<file path="src/rtl/mac_rx_gmii.sv">
// GbE receive MAC (GMII side).
// Strips preamble/SFD, checks the IEEE 802.3 CRC-32 and strips the FCS.
// Delivers DA..payload to the packet parser with per-frame status.
module mac_rx_gmii #(
  parameter int MAX_FRAME_LEN = 9018,
  parameter int MIN_FRAME_LEN = 64,
  parameter int MIN_PREAMBLE  = 1,
  parameter int LEN_W         = 14
) (
  input  logic             clk,
  input  logic             Reset_n_i,
  input  logic             GMII_RX_DV_i,
  input  logic             GMII_RX_ER_i,
  input  logic [7:0]       GMII_RX_RXD_i,
  output logic [7:0]       Data_out,
  output logic             Data_valid,
  output logic             Frame_start,
  output logic             Frame_end,
  output logic [LEN_W-1:0] Frame_len,
  output logic             Crc_ok,
  output logic             Frame_err,
  output logic             Busy
);

  localparam logic [31:0]      CRC_RESIDUE = 32'hC704DD7B;
  localparam logic [LEN_W-1:0] LEN_MAX     = LEN_W'(MAX_FRAME_LEN);
  localparam logic [LEN_W-1:0] LEN_SAT     = LEN_W'(MAX_FRAME_LEN + 1);
  localparam logic [LEN_W-1:0] LEN_MIN     = LEN_W'(MIN_FRAME_LEN);
  localparam logic [LEN_W-1:0] LEN_FCS     = LEN_W'(4);
  localparam logic [7:0]       PRE_MIN     = 8'(MIN_PREAMBLE);
  localparam logic [7:0]       PRE_BYTE    = 8'h55;
  localparam logic [7:0]       SFD_BYTE    = 8'hD5;

  typedef enum logic [2:0] {
    S_RESYNC,
    S_IDLE,
    S_PREAMBLE,
    S_DATA,
    S_OVERSIZE
  } state_t;

  state_t           state_q, state_d;
  logic [7:0]       pre_cnt_q;
  logic [LEN_W-1:0] len_q;
  logic             err_q;
  logic [31:0]      crc_q;
  logic [7:0]       byte_p0, byte_p1, byte_p2, byte_p3;
  logic             sfd_ok;

  // MSB-first CRC-32 register update for one byte, bit d[7] shifted in first.
  function automatic logic [31:0] crc32_d8(input logic [31:0] crc, input logic [7:0] d);
    logic [31:0] c;
    logic        fb;
    c = crc;
    for (int i = 7; i >= 0; i--) begin
      fb = c[31] ^ d[i];
      c  = {c[30:0], 1'b0} ^ (fb ? 32'h04C11DB7 : 32'h0000_0000);
    end
    return c;
  endfunction

  // GMII bytes arrive LSB-first on the wire; reverse so the MSB-first register sees wire order.
  function automatic logic [7:0] bitrev8(input logic [7:0] b);
    logic [7:0] r;
    for (int i = 0; i < 8; i++) r[i] = b[7-i];
    return r;
  endfunction

  function automatic logic in_frame(input state_t s);
    return (s == S_DATA) || (s == S_OVERSIZE);
  endfunction

  assign sfd_ok = (GMII_RX_RXD_i == SFD_BYTE) && (pre_cnt_q >= PRE_MIN);

  // Next-state decode.
  always_comb begin
    state_d = state_q;
    case (state_q)
      S_RESYNC:   if (!GMII_RX_DV_i) state_d = S_IDLE;
      S_IDLE:     if (GMII_RX_DV_i) state_d = (GMII_RX_RXD_i == PRE_BYTE) ? S_PREAMBLE : S_RESYNC;
      S_PREAMBLE: begin
        if (!GMII_RX_DV_i)                    state_d = S_IDLE;
        else if (GMII_RX_RXD_i == PRE_BYTE)   state_d = S_PREAMBLE;
        else if (sfd_ok)                      state_d = S_DATA;
        else                                  state_d = S_RESYNC;
      end
      S_DATA: begin
        if (!GMII_RX_DV_i)                    state_d = S_IDLE;
        else if (len_q >= LEN_MAX)            state_d = S_OVERSIZE;
      end
      S_OVERSIZE: if (!GMII_RX_DV_i) state_d = S_IDLE;
      default:    state_d = S_RESYNC;
    endcase
  end

  // State register.
  always_ff @(posedge clk or negedge Reset_n_i) begin
    if (!Reset_n_i) state_q <= S_RESYNC;
    else            state_q <= state_d;
  end

  // Four-byte delay line that holds back the FCS; stage 0 is the newest byte.
  always_ff @(posedge clk) begin
    if (state_q == S_DATA && GMII_RX_DV_i) begin
      byte_p0 <= GMII_RX_RXD_i;
      byte_p1 <= byte_p0;
      byte_p2 <= byte_p1;
      byte_p3 <= byte_p2;
    end
  end

  // Frame counters, CRC accumulation and registered outputs.
  always_ff @(posedge clk or negedge Reset_n_i) begin
    if (!Reset_n_i) begin
      pre_cnt_q   <= '0;
      len_q       <= '0;
      err_q       <= 1'b0;
      crc_q       <= 32'hFFFF_FFFF;
      Data_out    <= '0;
      Data_valid  <= 1'b0;
      Frame_start <= 1'b0;
      Frame_end   <= 1'b0;
      Frame_len   <= '0;
      Crc_ok      <= 1'b0;
      Frame_err   <= 1'b0;
      Busy        <= 1'b0;
    end else begin
      Data_valid  <= 1'b0;
      Frame_start <= 1'b0;
      Frame_end   <= 1'b0;
      Busy        <= in_frame(state_q) || in_frame(state_d);
      case (state_q)
        S_IDLE: pre_cnt_q <= 8'd1;
        S_PREAMBLE: begin
          if (GMII_RX_DV_i && GMII_RX_RXD_i == PRE_BYTE && pre_cnt_q != 8'hFF)
            pre_cnt_q <= pre_cnt_q + 8'd1;
          if (GMII_RX_DV_i && sfd_ok) begin
            crc_q <= 32'hFFFF_FFFF;
            len_q <= '0;
            err_q <= GMII_RX_ER_i;
          end
        end
        S_DATA: begin
          if (GMII_RX_DV_i) begin
            if (len_q >= LEN_MAX) begin
              len_q <= LEN_SAT;
              err_q <= 1'b1;
            end else begin
              len_q <= len_q + LEN_W'(1);
              err_q <= err_q | GMII_RX_ER_i;
              crc_q <= crc32_d8(crc_q, bitrev8(GMII_RX_RXD_i));
              if (len_q >= LEN_FCS) begin
                Data_out    <= byte_p3;
                Data_valid  <= 1'b1;
                Frame_start <= (len_q == LEN_FCS);
              end
            end
          end else begin
            Frame_end <= 1'b1;
            Frame_len <= len_q;
            Crc_ok    <= (len_q >= LEN_FCS) && (crc_q == CRC_RESIDUE);
            Frame_err <= err_q || (len_q < LEN_MIN);
          end
        end
        S_OVERSIZE: begin
          if (!GMII_RX_DV_i) begin
            Frame_end <= 1'b1;
            Frame_len <= len_q;
            Crc_ok    <= 1'b0;
            Frame_err <= 1'b1;
          end
        end
        default: ;
      endcase
    end
  end

endmodule
</file>
<file path="config.mk">
export PLATFORM = asap7
export DESIGN_NAME = mac_rx_gmii
export DESIGN_NICKNAME = d
export VERILOG_FILES = /design/src/rtl/mac_rx_gmii.sv
export SDC_FILE = /design/constraint.sdc
export NUM_CORES = 1
export LEC_CHECK = 0
export BUFFER_PORTS_ARGS = -buffer_cell BUFx2_ASAP7_75t_R
export CAP_MARGIN = 20
export CORE_ASPECT_RATIO = 0.75
export CORE_MARGIN = 1.5
export CORE_UTILIZATION = 66
export CORNER = BC
export DETAILED_ROUTE_END_ITERATION = 16
export PLACE_DENSITY_LB_ADDON = 0.3
export SLEW_MARGIN = 5
export SYNTH_ARGS = -nofsm -noshare
export SYNTH_HDL_FRONTEND = slang
export SYNTH_SLANG_ARGS = --single-unit
</file>
<file path="constraint.sdc">
# times in ps, capacitances in fF
create_clock -name clk -period 660 [get_ports clk]
set_input_delay 33 -clock clk [delete_from_list [all_inputs] [get_ports clk]]
set_output_delay 33 -clock clk [all_outputs]
set_load 1 [all_outputs]
</file>
### Yosys cells after proc, flatten, opt, wreduce, memory -nomap -nowiden

Cells that the tools add are included.

* add/sub/neg operators: 2
* magnitude comparators: 4
* eq/ne operators: 17
* mux-type cells: 47
* bitwise operators: 19
* reductions and logical operators: 22

Operator list (count)
* $xor A32 B27 Y32: 8
* $mux W27: 8
* $mux W32: 3
* $pmux W32 S2: 1
* $mux W14: 3
* $eq A32 B32 Y1 const B: 1
* $pmux W14 S2: 1
* $mux W1: 17
* $pmux W8 S2: 1
* $add A14 B1 Y14 const B: 1
* $eq A14 B3 Y1 const B: 1
* $ge A14 B14 Y1 const B: 1
* $ge A14 B3 Y1 const B: 1
* $lt A14 B7 Y1 const B: 1
* $mux W3: 4
* $ne A2 B2 Y1 const B: 6
* $pmux W3 S4: 1
* $eq A3 B2 Y1 const B: 3
* $add A8 B1 Y8 const B: 1
* $eq A8 B7 Y1 const B: 1
* $eq A8 B8 Y1 const B: 1
* $ge A8 B1 Y1 const B: 1
* $mux W2: 4
* $mux W8: 1
* 15 further kinds: 40

* bits in registers: 118
* logic and storage cells: 128

### Depth between registers and ports, before layout

Gate-level depths: netlist (run 1).

* depth in word-level cells: 27
* depth in mapped cells: 9

### Worst setup path after synthesis (run 1)

No wires, ideal clock.

* path kind: reg-to-reg
* start point: reg len_q[4]
* end point: reg len_q[13]
* data arrival time: 210.3 ps
* required time: 644.6 ps
* path slack: 434.4 ps
* cell stages (with the launch flop): 8
* clock period less this slack: 225.6 ps
* cell sequence: DFFASRHQNx1 -> BUFx3 -> OR5x1 -> OR3x1 -> OR2x2 -> OR4x1 -> OR3x1 -> AOI22x1

* longest elaborated chain between the ends: 4

RTL lines
* start, declared: line 44 `logic [LEN_W-1:0] len_q;`
* start signal, assigned: line 149 `len_q <= len_q + LEN_W'(1);`
* $add A14 B1 Y14 or $ge A14 B14 Y1 (tied branches): line 149, 145
* $mux W14 *: line 145 `if (len_q >= LEN_MAX) begin`
* $mux W14 *: line 144 `if (GMII_RX_DV_i) begin`
* $pmux W14 S2 *: line 132 `case (state_q)`

Every way passes the cells marked *; elsewhere a longest branch is shown, timed or not. The select of a mux whose other input is x is not followed.
A chain may end at the register's enable or synchronous reset.

### Worst setup path after layout (run 1)

* start point: reg state_q[2]
* end point: reg crc_q[12]

* longest elaborated chain between the ends: 3

RTL lines
* start, declared: line 42 `state_t state_q, state_d;`
* start signal, assigned: line 99 `else state_q <= state_d;`
* $eq A3 B2 Y1: line 132
* $ne A2 B2 Y1 (no line) or $reduce_bool A2 Y1 (tied branches)
* $reduce_and A4 Y1 (no line)
* end signal, assigned: line 151 `crc_q <= crc32_d8(crc_q, bitrev8(GMII_RX_RXD_i));`
* end, declared: line 46 `logic [31:0] crc_q;`

Parallel ways exist; a longest one is shown, timed or not.

==> results of run 1 <==
-- critical path, delay by kind of cell (launching register included) --
kind / cells / cell delay (ps)
and+or+nand+nor: 4 / 160
AOI/OAI and AO/OA: 1 / 10
buffers and inverters: 2 / 55
DFF: 1 / 56
-- kinds of logic (layout without fill, tap and decap cells) --
group,count (synthesis),in the layout,synth area share
AND/OR/NAND/NOR,155,155,0.159
XOR/XNOR,67,67,0.119
flip-flops,118,118,0.465
other,1,86,0.000485
AO/OA/AOI/OAI,153,153,0.195
buffers and inverters,96,155,0.0611
-- power groups by stage --
| stage | Sequential (mW) | Combinational, mW | Clock [mW] |
|---|---|---|---|
| floorplan | 0.234 | 0.0655 | 0 |
| global placement | 0.235 | 0.0763 | 0 |
| detailed placement | 0.235 | 0.0772 | 0 |
| CTS | 0.230 | 0.0790 | 0.372 |
| global route | 0.230 | 0.0827 | 0.381 |
| finish | 0.230 | 0.0797 | 0.370 |
-- sequential cells by signal, indices dropped and copies added, names as in the netlist, 3 cells and up --
name / cells
pre_cnt_q: 8
Frame_len: 14
crc_q: 32
state_q: 3
len_q: 14
Data_out: 8
byte_p3: 8
byte_p2: 8
byte_p1: 8
byte_p0: 8
-- metrics by stage --
stage | util | setup slack [ps]
floorplan | - | 434
global placement | 0.719 | 365
CTS | 0.772 | 345
global route | 0.773 | 332
detailed placement | 0.719 | 356
finish | 0.773 | 346
-- metal layers --
| layer | share of wire | track usage |
|---|---|---|
| M2 | 0.37 | 0.219 |
| M3 | 0.50 | 0.173 |
| M4 | 0.11 | 0.0265 |
| M5 | 0.025 | 0.0255 |
| M6 | 0 | 0 |
| M7 | 0 | 0 |
-- worst paths after layout --
kind                       slack [ps]     endpoint  cells after the start
min reg2reg                        36   byte_p1[5]                      1
min                                 3   byte_p0[3]                      3
max                               346    crc_q[12]                      7
max reg2reg                       346    crc_q[12]                      7
max in group asynchronous         524  Data_out[5]                      3
min in group asynchronous          12  Frame_start                      2
-- synth_stat cells --
library cell / instances
AOI211x1: 2
NOR2x1: 19
OA21x2: 40
INVx1: 67
XNOR2x2: 53
OR4x1: 6
AO22x1: 2
DFFHQNx1: 32
XOR2x2: 14
BUFx3: 7
OA31x2: 1
OAI22x1: 2
AO32x1: 3
AOI21x1: 28
BUFx4f: 2
OR3x1: 20
OR5x1: 4
AOI22x1: 30
AND5x1: 10
AND3x1: 11
AO21x1: 29
NAND3x1: 2
INVx2: 1
TIEHIx1: 1
BUFx2: 15
AND4x1: 10
OR2x2: 10
AND2x2: 32
BUFx6f: 4
OAI21x1: 14
DFFASRHQNx1: 86
NAND2x1: 31
OA211x2: 2
-- layout make-up --
class | instances | area (um^2)
repair buffers | 55 | 4.05
flip-flops and latches | 118 | 41.9
clock inverters | 8 | 0.831
multi-input cells | 375 | 42.7
tie cells | 86 | 3.76
clock buffers | 24 | 5.42
fillers | 616 | 30.5
well taps | 74 | 2.16
inverters | 68 | 2.99
-- timing repair --
| item | in CTS | in global routing |
|---|---|---|
| setup buffers | 0 | 0 |
| hold buffers | 11 | 2 |
| endpoints found under the hold margin | 10 | 2 |
==> metrics.csv, run 1 <==
stage;metric;value;unit
run_status;status;finished, final reports clean;
routing;wl_per_cell;1.94;um
timing;setup_violations;0;
floorplanning;io_pins;40;
critical_path;crit_path_max_incr_delay;75;ps
global_route;grt_first_pass_wirelength;2540;um
cells_and_area;mostFrequentLayoutCells;DFFASRHQNx1 (86), TIEHIx1 (86), INVx1 (67), XNOR2x2 (53), BUFx2 (53);
logic_synthesis;yosys_warnings;1;
routing;via_per_inst;7.13;
clocking;cts-buffers-inserted;17;
timing;slew_violations;0;
critical_path;reg2reg_from;state_q[2];
power_and_ir_drop;internal-power;0.510;mW
routing;drc;0;
critical_path;crit_required;708;ps
floorplanning;core;134;um^2
power_and_ir_drop;power_frac_seq;0.338;
timing;worst_pin_slew;167;ps
timing;fin_skew;4.51;ps
cells_and_area;finalNonFillerCells;808;
timing;period_minus_slack;314;ps
global_route;grt_pass1_vias;5171;
power_and_ir_drop;netSwitchingFraction;0.250;
routing;first_iter_violations;150;
worst_hold_path;hold_start;GMII_RX_RXD_i[3];
cells_and_area;fin_nets;733;
routing;wirelength;1560;um
logic_synthesis;avgSynthCellArea;0.153;um^2
routing;num_vias;5761;
critical_path;cp-end-kind;register;
clocking;clock-sinks;118;
logic_synthesis;synth_top_cell_area_share;0.362;
routing;firstDrtPassIters;4;
clocking;post_cts_resized;0;
critical_path;slowest_stage;AND2x2;
floorplanning;die_x;16.5;um
power_and_ir_drop;clkPwrFrac;0.545;
placed_design;gp_congestion;0.578;
floorplanning;dieArea;216;um^2
timing;relSlewSlack;0.478;
clocking;cts_tree;built;
cells_and_area;diodes;0;
power_and_ir_drop;irDropWorstVdd;2.16;mV
timing;rsz0062_at_grt;no;
logic_synthesis;yosysSeqAreaShare;0.465;
logic_synthesis;netlist_area;90.2;um^2
power_and_ir_drop;leakage;62.5;nW
cells_and_area;synthToLayoutAreaGrowth;15.2;%
floorplanning;rows;37;
logic_synthesis;yosys.area.top_type;DFFASRHQNx1;
global_route;grt_max_degree;54;
logic_synthesis;synthTopCellsByArea;DFFASRHQNx1 (36%), DFFHQNx1 (10%), XNOR2x2 (9.4%), AOI22x1 (4.9%), OA21x2 (4.5%);
clocking;clk_path_buf_depth;2;
critical_path;worstPathArrival;362;ps
timing;period_share;0.475;
placed_design;hpwl;1120;um
timing;hold_ws;3.45;ps
power_and_ir_drop;power_density;6550;mW/mm^2
placed_design;port_buffers;39;
floorplanning;die_h;13.1;um
critical_path;path_cells;INVx1, OR3x1, NOR2x1, BUFx3, AND2x2, AND4x1, AOI211x1;
global_route;overflow;0;
critical_path;worstSetupStartpoint;state_q[2];
power_and_ir_drop;power;0.680;mW
global_route;grtUsageTotal;0.0901;
logic_synthesis;synth_seq_cells;118;
clocking;cts_max_level;4;
routing;wl_m4;169;um
cells_and_area;drive_gt1_frac;0.327;
timing;finalSetupTns;0;ps
placed_design;dp.cells;763;
clocking;worstSkewPairLatency;62;ps
logic_synthesis;ys_types;33;
cells_and_area;post-route-cell-area;104;um^2
routing;wl_m2;573;um
critical_path;crit_type;reg -> reg;
clocking;clk_pin_slew_worst_paths;11;ps
logic_synthesis;synthCells;590;
worst_hold_path;min_path_type;in -> reg;
timing;fmax;3.19;GHz
power_and_ir_drop;power.switching;0.170;mW
power_and_ir_drop;comb_power_share;0.117;
placed_design;placed_area;96.6;um^2
run;cap_violations;0;
timing;hold_viol;0;
critical_path;startpoint_type;register;
critical_path;path_max_fanout;49;
routing;ant_nets;0;
floorplanning;initial_core_util;0.671;
routing;wl_m3;781;um
clocking;cts_root_buf;BUFx4;
Power figures use the tool's default switching activity.
==> run 2, diff against run 1 <==
--- a/config.mk
+++ b/config.mk
@@ -9,7 +9,7 @@
 export CAP_MARGIN = 20
 export CORE_ASPECT_RATIO = 0.75
 export CORE_MARGIN = 1.5
-export CORE_UTILIZATION = 66
+export CORE_UTILIZATION = 61
 export CORNER = BC
 export DETAILED_ROUTE_END_ITERATION = 16
 export PLACE_DENSITY_LB_ADDON = 0.3
==> constraint.sdc (replaced) <==
# times in ps, capacitances in fF
create_clock -name clk -period 300 [get_ports clk]
set_input_delay 15 -clock clk [delete_from_list [all_inputs] [get_ports clk]]
set_output_delay 15 -clock clk [all_outputs]
set_load 1 [all_outputs]
==> run 2 against run 1 <==
Effect of this change: combinational power is 130% higher; via count increased by 1.9%; register-to-register slack worse by 310 ps; clock skew is 0.28 ps lower; sequential power up 120%.
==> metrics.csv, run 2 (synthesized netlist as in run 1, its figures left out) <==
stage;metric;value;unit
routing;wl_per_cell;1.93;um
global_route;grt_max_degree;47;
global_route;overflow;0;
floorplanning;die_h;13.5;um
power_and_ir_drop;power_frac_seq;0.366;
power_and_ir_drop;netSwitchingFraction;0.288;
routing;drc;0;
cells_and_area;drive_gt1_frac;0.347;
timing;period_share;0.872;
cells_and_area;reg_top3;crc_q x32, Frame_len x14, len_q x14;
critical_path;startpoint_type;register;
run;cap_violations;0;
clocking;clock-sinks;118;
floorplanning;io_pins;40;
clocking;clk_path_buf_depth;2;
critical_path;worstPathArrival;309;ps
run_status;status;finished, final reports clean;
worst_hold_path;hold_depth;5;
clocking;clk_pin_slew_worst_paths;12;ps
routing;firstDrtPassIters;4;
routing;via_per_inst;7.05;
routing;wirelength;1610;um
timing;worst_pin_slew;214;ps
timing;relSlewSlack;0.330;
placed_design;gp_congestion;0.555;
cells_and_area;largest_reg_flops;32;
power_and_ir_drop;power.switching;0.397;mW
timing;hold_ws;5.88;ps
timing;period_minus_slack;262;ps
floorplanning;core;143;um^2
timing;finalSetupTns;0;ps
power_and_ir_drop;comb_power_share;0.132;
timing;rsz0062_at_grt;no;
critical_path;cp-end-kind;register;
global_route;grtUsageTotal;0.0892;
cells_and_area;regMostFlops;crc_q;
cells_and_area;multiInputGateArea;42.7;um^2
clocking;cts_root_buf;BUFx4;
placed_design;hpwl;1130;um
placed_design;port_buffers;39;
cells_and_area;synthToLayoutAreaGrowth;16.5;%
critical_path;reg2reg_depth;7;
worst_hold_path;min_path_type;in -> reg;
clocking;cts_tree;built;
cells_and_area;fin_nets;756;
timing;slew_violations;0;
floorplanning;die_x;17.0;um
routing;first_iter_violations;150;
power_and_ir_drop;power_density;13100;mW/mm^2
timing;fin_skew;4.23;ps
power_and_ir_drop;clkPwrFrac;0.502;
critical_path;crit_type;reg -> reg;
timing;fmax;3.82;GHz
critical_path;path_max_fanout;6;
clocking;cts_max_level;4;
cells_and_area;fill_cells;692;
power_and_ir_drop;leakage;62.9;nW
global_route;grt_pass1_vias;5393;
cells_and_area;ff_latch_area;41.9;um^2
cells_and_area;mostFrequentLayoutCells;DFFASRHQNx1 (86), TIEHIx1 (86), BUFx2 (71), INVx1 (67), XNOR2x2 (53);
cells_and_area;diodes;0;
power_and_ir_drop;irDropWorstVdd;6.41;mV
routing;num_vias;5872;
floorplanning;dieArea;231;um^2
timing;hold_viol;0;
clocking;worstSkewPairLatency;62;ps
critical_path;crit_required;347;ps
power_and_ir_drop;internal-power;0.980;mW
power_and_ir_drop;power;1.38;mW
global_route;grt_first_pass_wirelength;2660;um
timing;setup_violations;0;
floorplanning;rows;38;
floorplanning;initial_core_util;0.628;
clocking;cts-buffers-inserted;17;
routing;ant_nets;0;
==> run 2: power groups by stage <==
stage / combinational (mW) / clock [mW] / sequential [mW]
final: 0.182 / 0.690 / 0.504
after global routing: 0.189 / 0.717 / 0.505
after CTS: 0.181 / 0.694 / 0.505
after detailed placement: 0.171 / 0 / 0.517
after global placement: 0.169 / 0 / 0.516
after floorplan: 0.144 / 0 / 0.514
==> run 2: routing by layer <==
| metal | routed length [um] | track usage | vias to the layer above |
|---|---|---|---|
| M6 | 0 | 0 | 0 |
| M4 | 167 | 0.0296 | 41 |
| M7 | 0 | 0 | - |
| M5 | 32 | 0.0197 | 0 |
| M2 | 612 | 0.211 | 3229 |
| M3 | 793 | 0.177 | 391 |
| M1 | - | - | 2211 |
==> run 2: repair_timing <==
action	4_1_cts	5_1_grt
resized for setup	0	0
hold endpoints to repair	25	6
hold buffers	31	1
setup buffers	0	0
==> run 2: worst max-delay path: stages, from the launching register on <==
cell and delay, ps:
DFFASRHQNx1 60, OR5x1 44, OR3x1 30, OR2x2 25, OR4x1 35, OR3x1 24, AOI22x1 11, BUFx2 15
==> run 2: metrics by stage <==
step / util / instances / setup slack (ps) / cell area [um^2]
CTS: 0.732 / 832 / 41.0 / 105
finish: 0.732 / 833 / 38.4 / 105
floorplan: - / 675 / 74.4 / 93.9
global placement: 0.677 / 769 / 55.7 / 97.2
detailed placement: 0.677 / 769 / 50.5 / 97.2
global route: 0.732 / 833 / 34.6 / 105
==> run 2: worst paths after layout <==
kind / start / endpoint / slack [ps]
worst max-delay path: len_q[4] / len_q[13] / 38
max in group asynchronous: Reset_n_i / len_q[5] / 186
worst min-delay path: GMII_RX_ER_i / err_q / 6
worst max register to register: len_q[4] / len_q[13] / 38
min in group asynchronous: Reset_n_i / Busy / 7
worst min register to register: byte_p1[4] / byte_p1[4] / 36
==> run 2: final cells by class <==
cell class | instances | area share
flip-flops and latches | 118 | 0.399
clock buffers | 19 | 0.0359
well taps | 76 | 0.0211
clock inverters | 13 | 0.0172
multi-input cells | 375 | 0.406
repair buffers | 78 | 0.0562
inverters | 68 | 0.0284
tie cells | 86 | 0.0358
==> run 3, diff against run 2 <==
--- a/config.mk
+++ b/config.mk
@@ -13,7 +13,7 @@
 export CORNER = BC
 export DETAILED_ROUTE_END_ITERATION = 16
 export PLACE_DENSITY_LB_ADDON = 0.3
-export SLEW_MARGIN = 5
+export SLEW_MARGIN = 20
 export SYNTH_ARGS = -nofsm -noshare
 export SYNTH_HDL_FRONTEND = slang
 export SYNTH_SLANG_ARGS = --single-unit
==> constraint.sdc (replaced) <==
# times in ps, capacitances in fF
create_clock -name clk -period 280 [get_ports clk]
set_input_delay 14 -clock clk [delete_from_list [all_inputs] [get_ports clk]]
set_output_delay 14 -clock clk [all_outputs]
set_load 1 [all_outputs]
==> run 3 against run 2 <==
Effect of this change: via count is 1.2% higher; clock skew down 0.21 ps; power increased by 15%; largest cell class unchanged; largest power group unchanged; highest routed layer unchanged.
==> metrics.csv, run 3 (synthesized netlist as in run 1, its figures left out) <==
stage;metric;value;unit
run_status;status;finished, final reports clean;
placed_design;placed_area;98.3;um^2
placed_design;hpwl;1160;um
critical_path;crit_type;reg -> reg;
routing;wirelength;1630;um
routing;firstDrtPassIters;4;
clocking;clock-sinks;118;
global_route;grt_pass1_vias;5358;
clocking;cts_setup_buffers;0;
cells_and_area;final_core_util;0.751;
placed_design;gp_congestion;0.559;
cells_and_area;largest_reg_flops;32;
timing;fin_skew;4.02;ps
routing;num_vias;5942;
clocking;cts_root_buf;BUFx4;
global_route;grt_first_pass_wirelength;2660;um
critical_path;worstPathArrival;307;ps
clocking;clk_pin_slew_worst_paths;13;ps
timing;hold_ws;3.13;ps
floorplanning;io_pins;40;
routing;wl_m4;177;um
clocking;cts_max_level;4;
global_route;overflow;0;
timing;rsz0062_at_grt;no;
floorplanning;core;143;um^2
floorplanning;die_h;13.5;um
timing;relSlewSlack;0.696;
clocking;clk_path_buf_depth;2;
clocking;worstSkewPairLatency;63;ps
timing;setup_slack;20.3;ps
critical_path;crit_required;327;ps
routing;ant_nets;0;
routing;drc;0;
power_and_ir_drop;power;1.59;mW
floorplanning;die_x;17.0;um
clocking;cts_tree;built;
critical_path;startpoint_type;register;
critical_path;path_max_fanout;6;
cells_and_area;finalNonFillerCells;848;
run;cap_violations;0;
clocking;post_cts_resized;0;
clocking;cts.hold.buffers_added;33;
global_route;grt_max_degree;41;
cells_and_area;post-route-cell-area;108;um^2
timing;setup_violations;0;
routing;wl_m3;785;um
placed_design;dp_slack;36.9;ps
cells_and_area;synthToLayoutAreaGrowth;19.5;%
placed_design;dp.cells;782;
placed_design;port_buffers;39;
floorplanning;initial_core_util;0.628;
power_and_ir_drop;leakage;65.1;nW
global_route;grtUsageTotal;0.0911;
timing;period_share;0.927;
timing;worst_pin_slew;97.3;ps
cells_and_area;fin_nets;771;
routing;via_per_inst;7.01;
cells_and_area;reg_top3;crc_q x32, Frame_len x14, len_q x14;
cells_and_area;regMostFlops;crc_q;
floorplanning;rows;38;
cells_and_area;drive_gt1_frac;0.360;
timing;period_minus_slack;260;ps
floorplanning;dieArea;231;um^2
worst_hold_path;min_path_type;in -> reg;
critical_path;cp-end-kind;register;
cells_and_area;diodes;0;
timing;fmax;3.85;GHz
power_and_ir_drop;power_density;14700;mW/mm^2
routing;first_iter_violations;233;
timing;finalSetupTns;0;ps
timing;slew_violations;0;
routing;wl_m2;626;um
routing;wl_per_cell;1.92;um
cells_and_area;mostFrequentLayoutCells;DFFASRHQNx1 (86), TIEHIx1 (86), BUFx2 (73), INVx1 (67), XNOR2x2 (53);
power_and_ir_drop;irDropWorstVdd;5.72;mV
clocking;cts-buffers-inserted;17;
timing;hold_viol;0;
[run 3: changes by cell type in the layout (fill, tap and decap cells not counted), moves of 2 or more]
cell / before / now
BUFx3: 5 / 18
CKINVDCx5p33: 1 / 5
INVx5: 5 / 1
BUFx2: 71 / 73
BUFx24: 0 / 2
[run 3: final timing paths]
path,cells after the start,slack [ps],start,endpoint
setup / recovery,7,20,len_q[4],len_q[13]
max in group asynchronous,5,207,Reset_n_i,crc_q[18]
setup reg to reg,7,20,len_q[4],len_q[13]
hold / removal,5,3,GMII_RX_ER_i,err_q
hold reg to reg,1,36,byte_p1[0],byte_p1[0]
min in group asynchronous,4,11,Reset_n_i,crc_q[6]
[run 3: critical path: stages (launching register included)]
cell and delay, ps:
DFFASRHQNx1 59, OR5x1 43, OR3x1 30, OR2x2 25, OR4x1 34, OR3x1 24
AOI22x1 11, BUFx2 15
[run 3: area by class of cell]
class	count	area, um^2
clock buffers	22	4.88
repair buffers	93	7.19
fillers	647	35.7
inverters	68	2.99
multi-input cells	375	42.7
clock inverters	10	2.14
well taps	76	2.22
flip-flops and latches	118	41.9
tie cells	86	3.76
[run 3: where the power goes]
part / leakage (nW) / switching (mW) / internal (mW)
combinational: 45.2 / 0.0930 / 0.109
clock: 5.64 / 0.321 / 0.527
sequential: 14.3 / 0.00937 / 0.529
total: 65.1 / 0.423 / 1.16
[run 3: routing by layer]
layer,vias to the layer above,global-route usage,part of all wire
M1,2241,-,-
M3,388,0.173,0.48
M2,3273,0.222,0.38
M4,40,0.0311,0.11
M7,-,0,0
M6,0,0,0
M5,0,0.0233,0.025
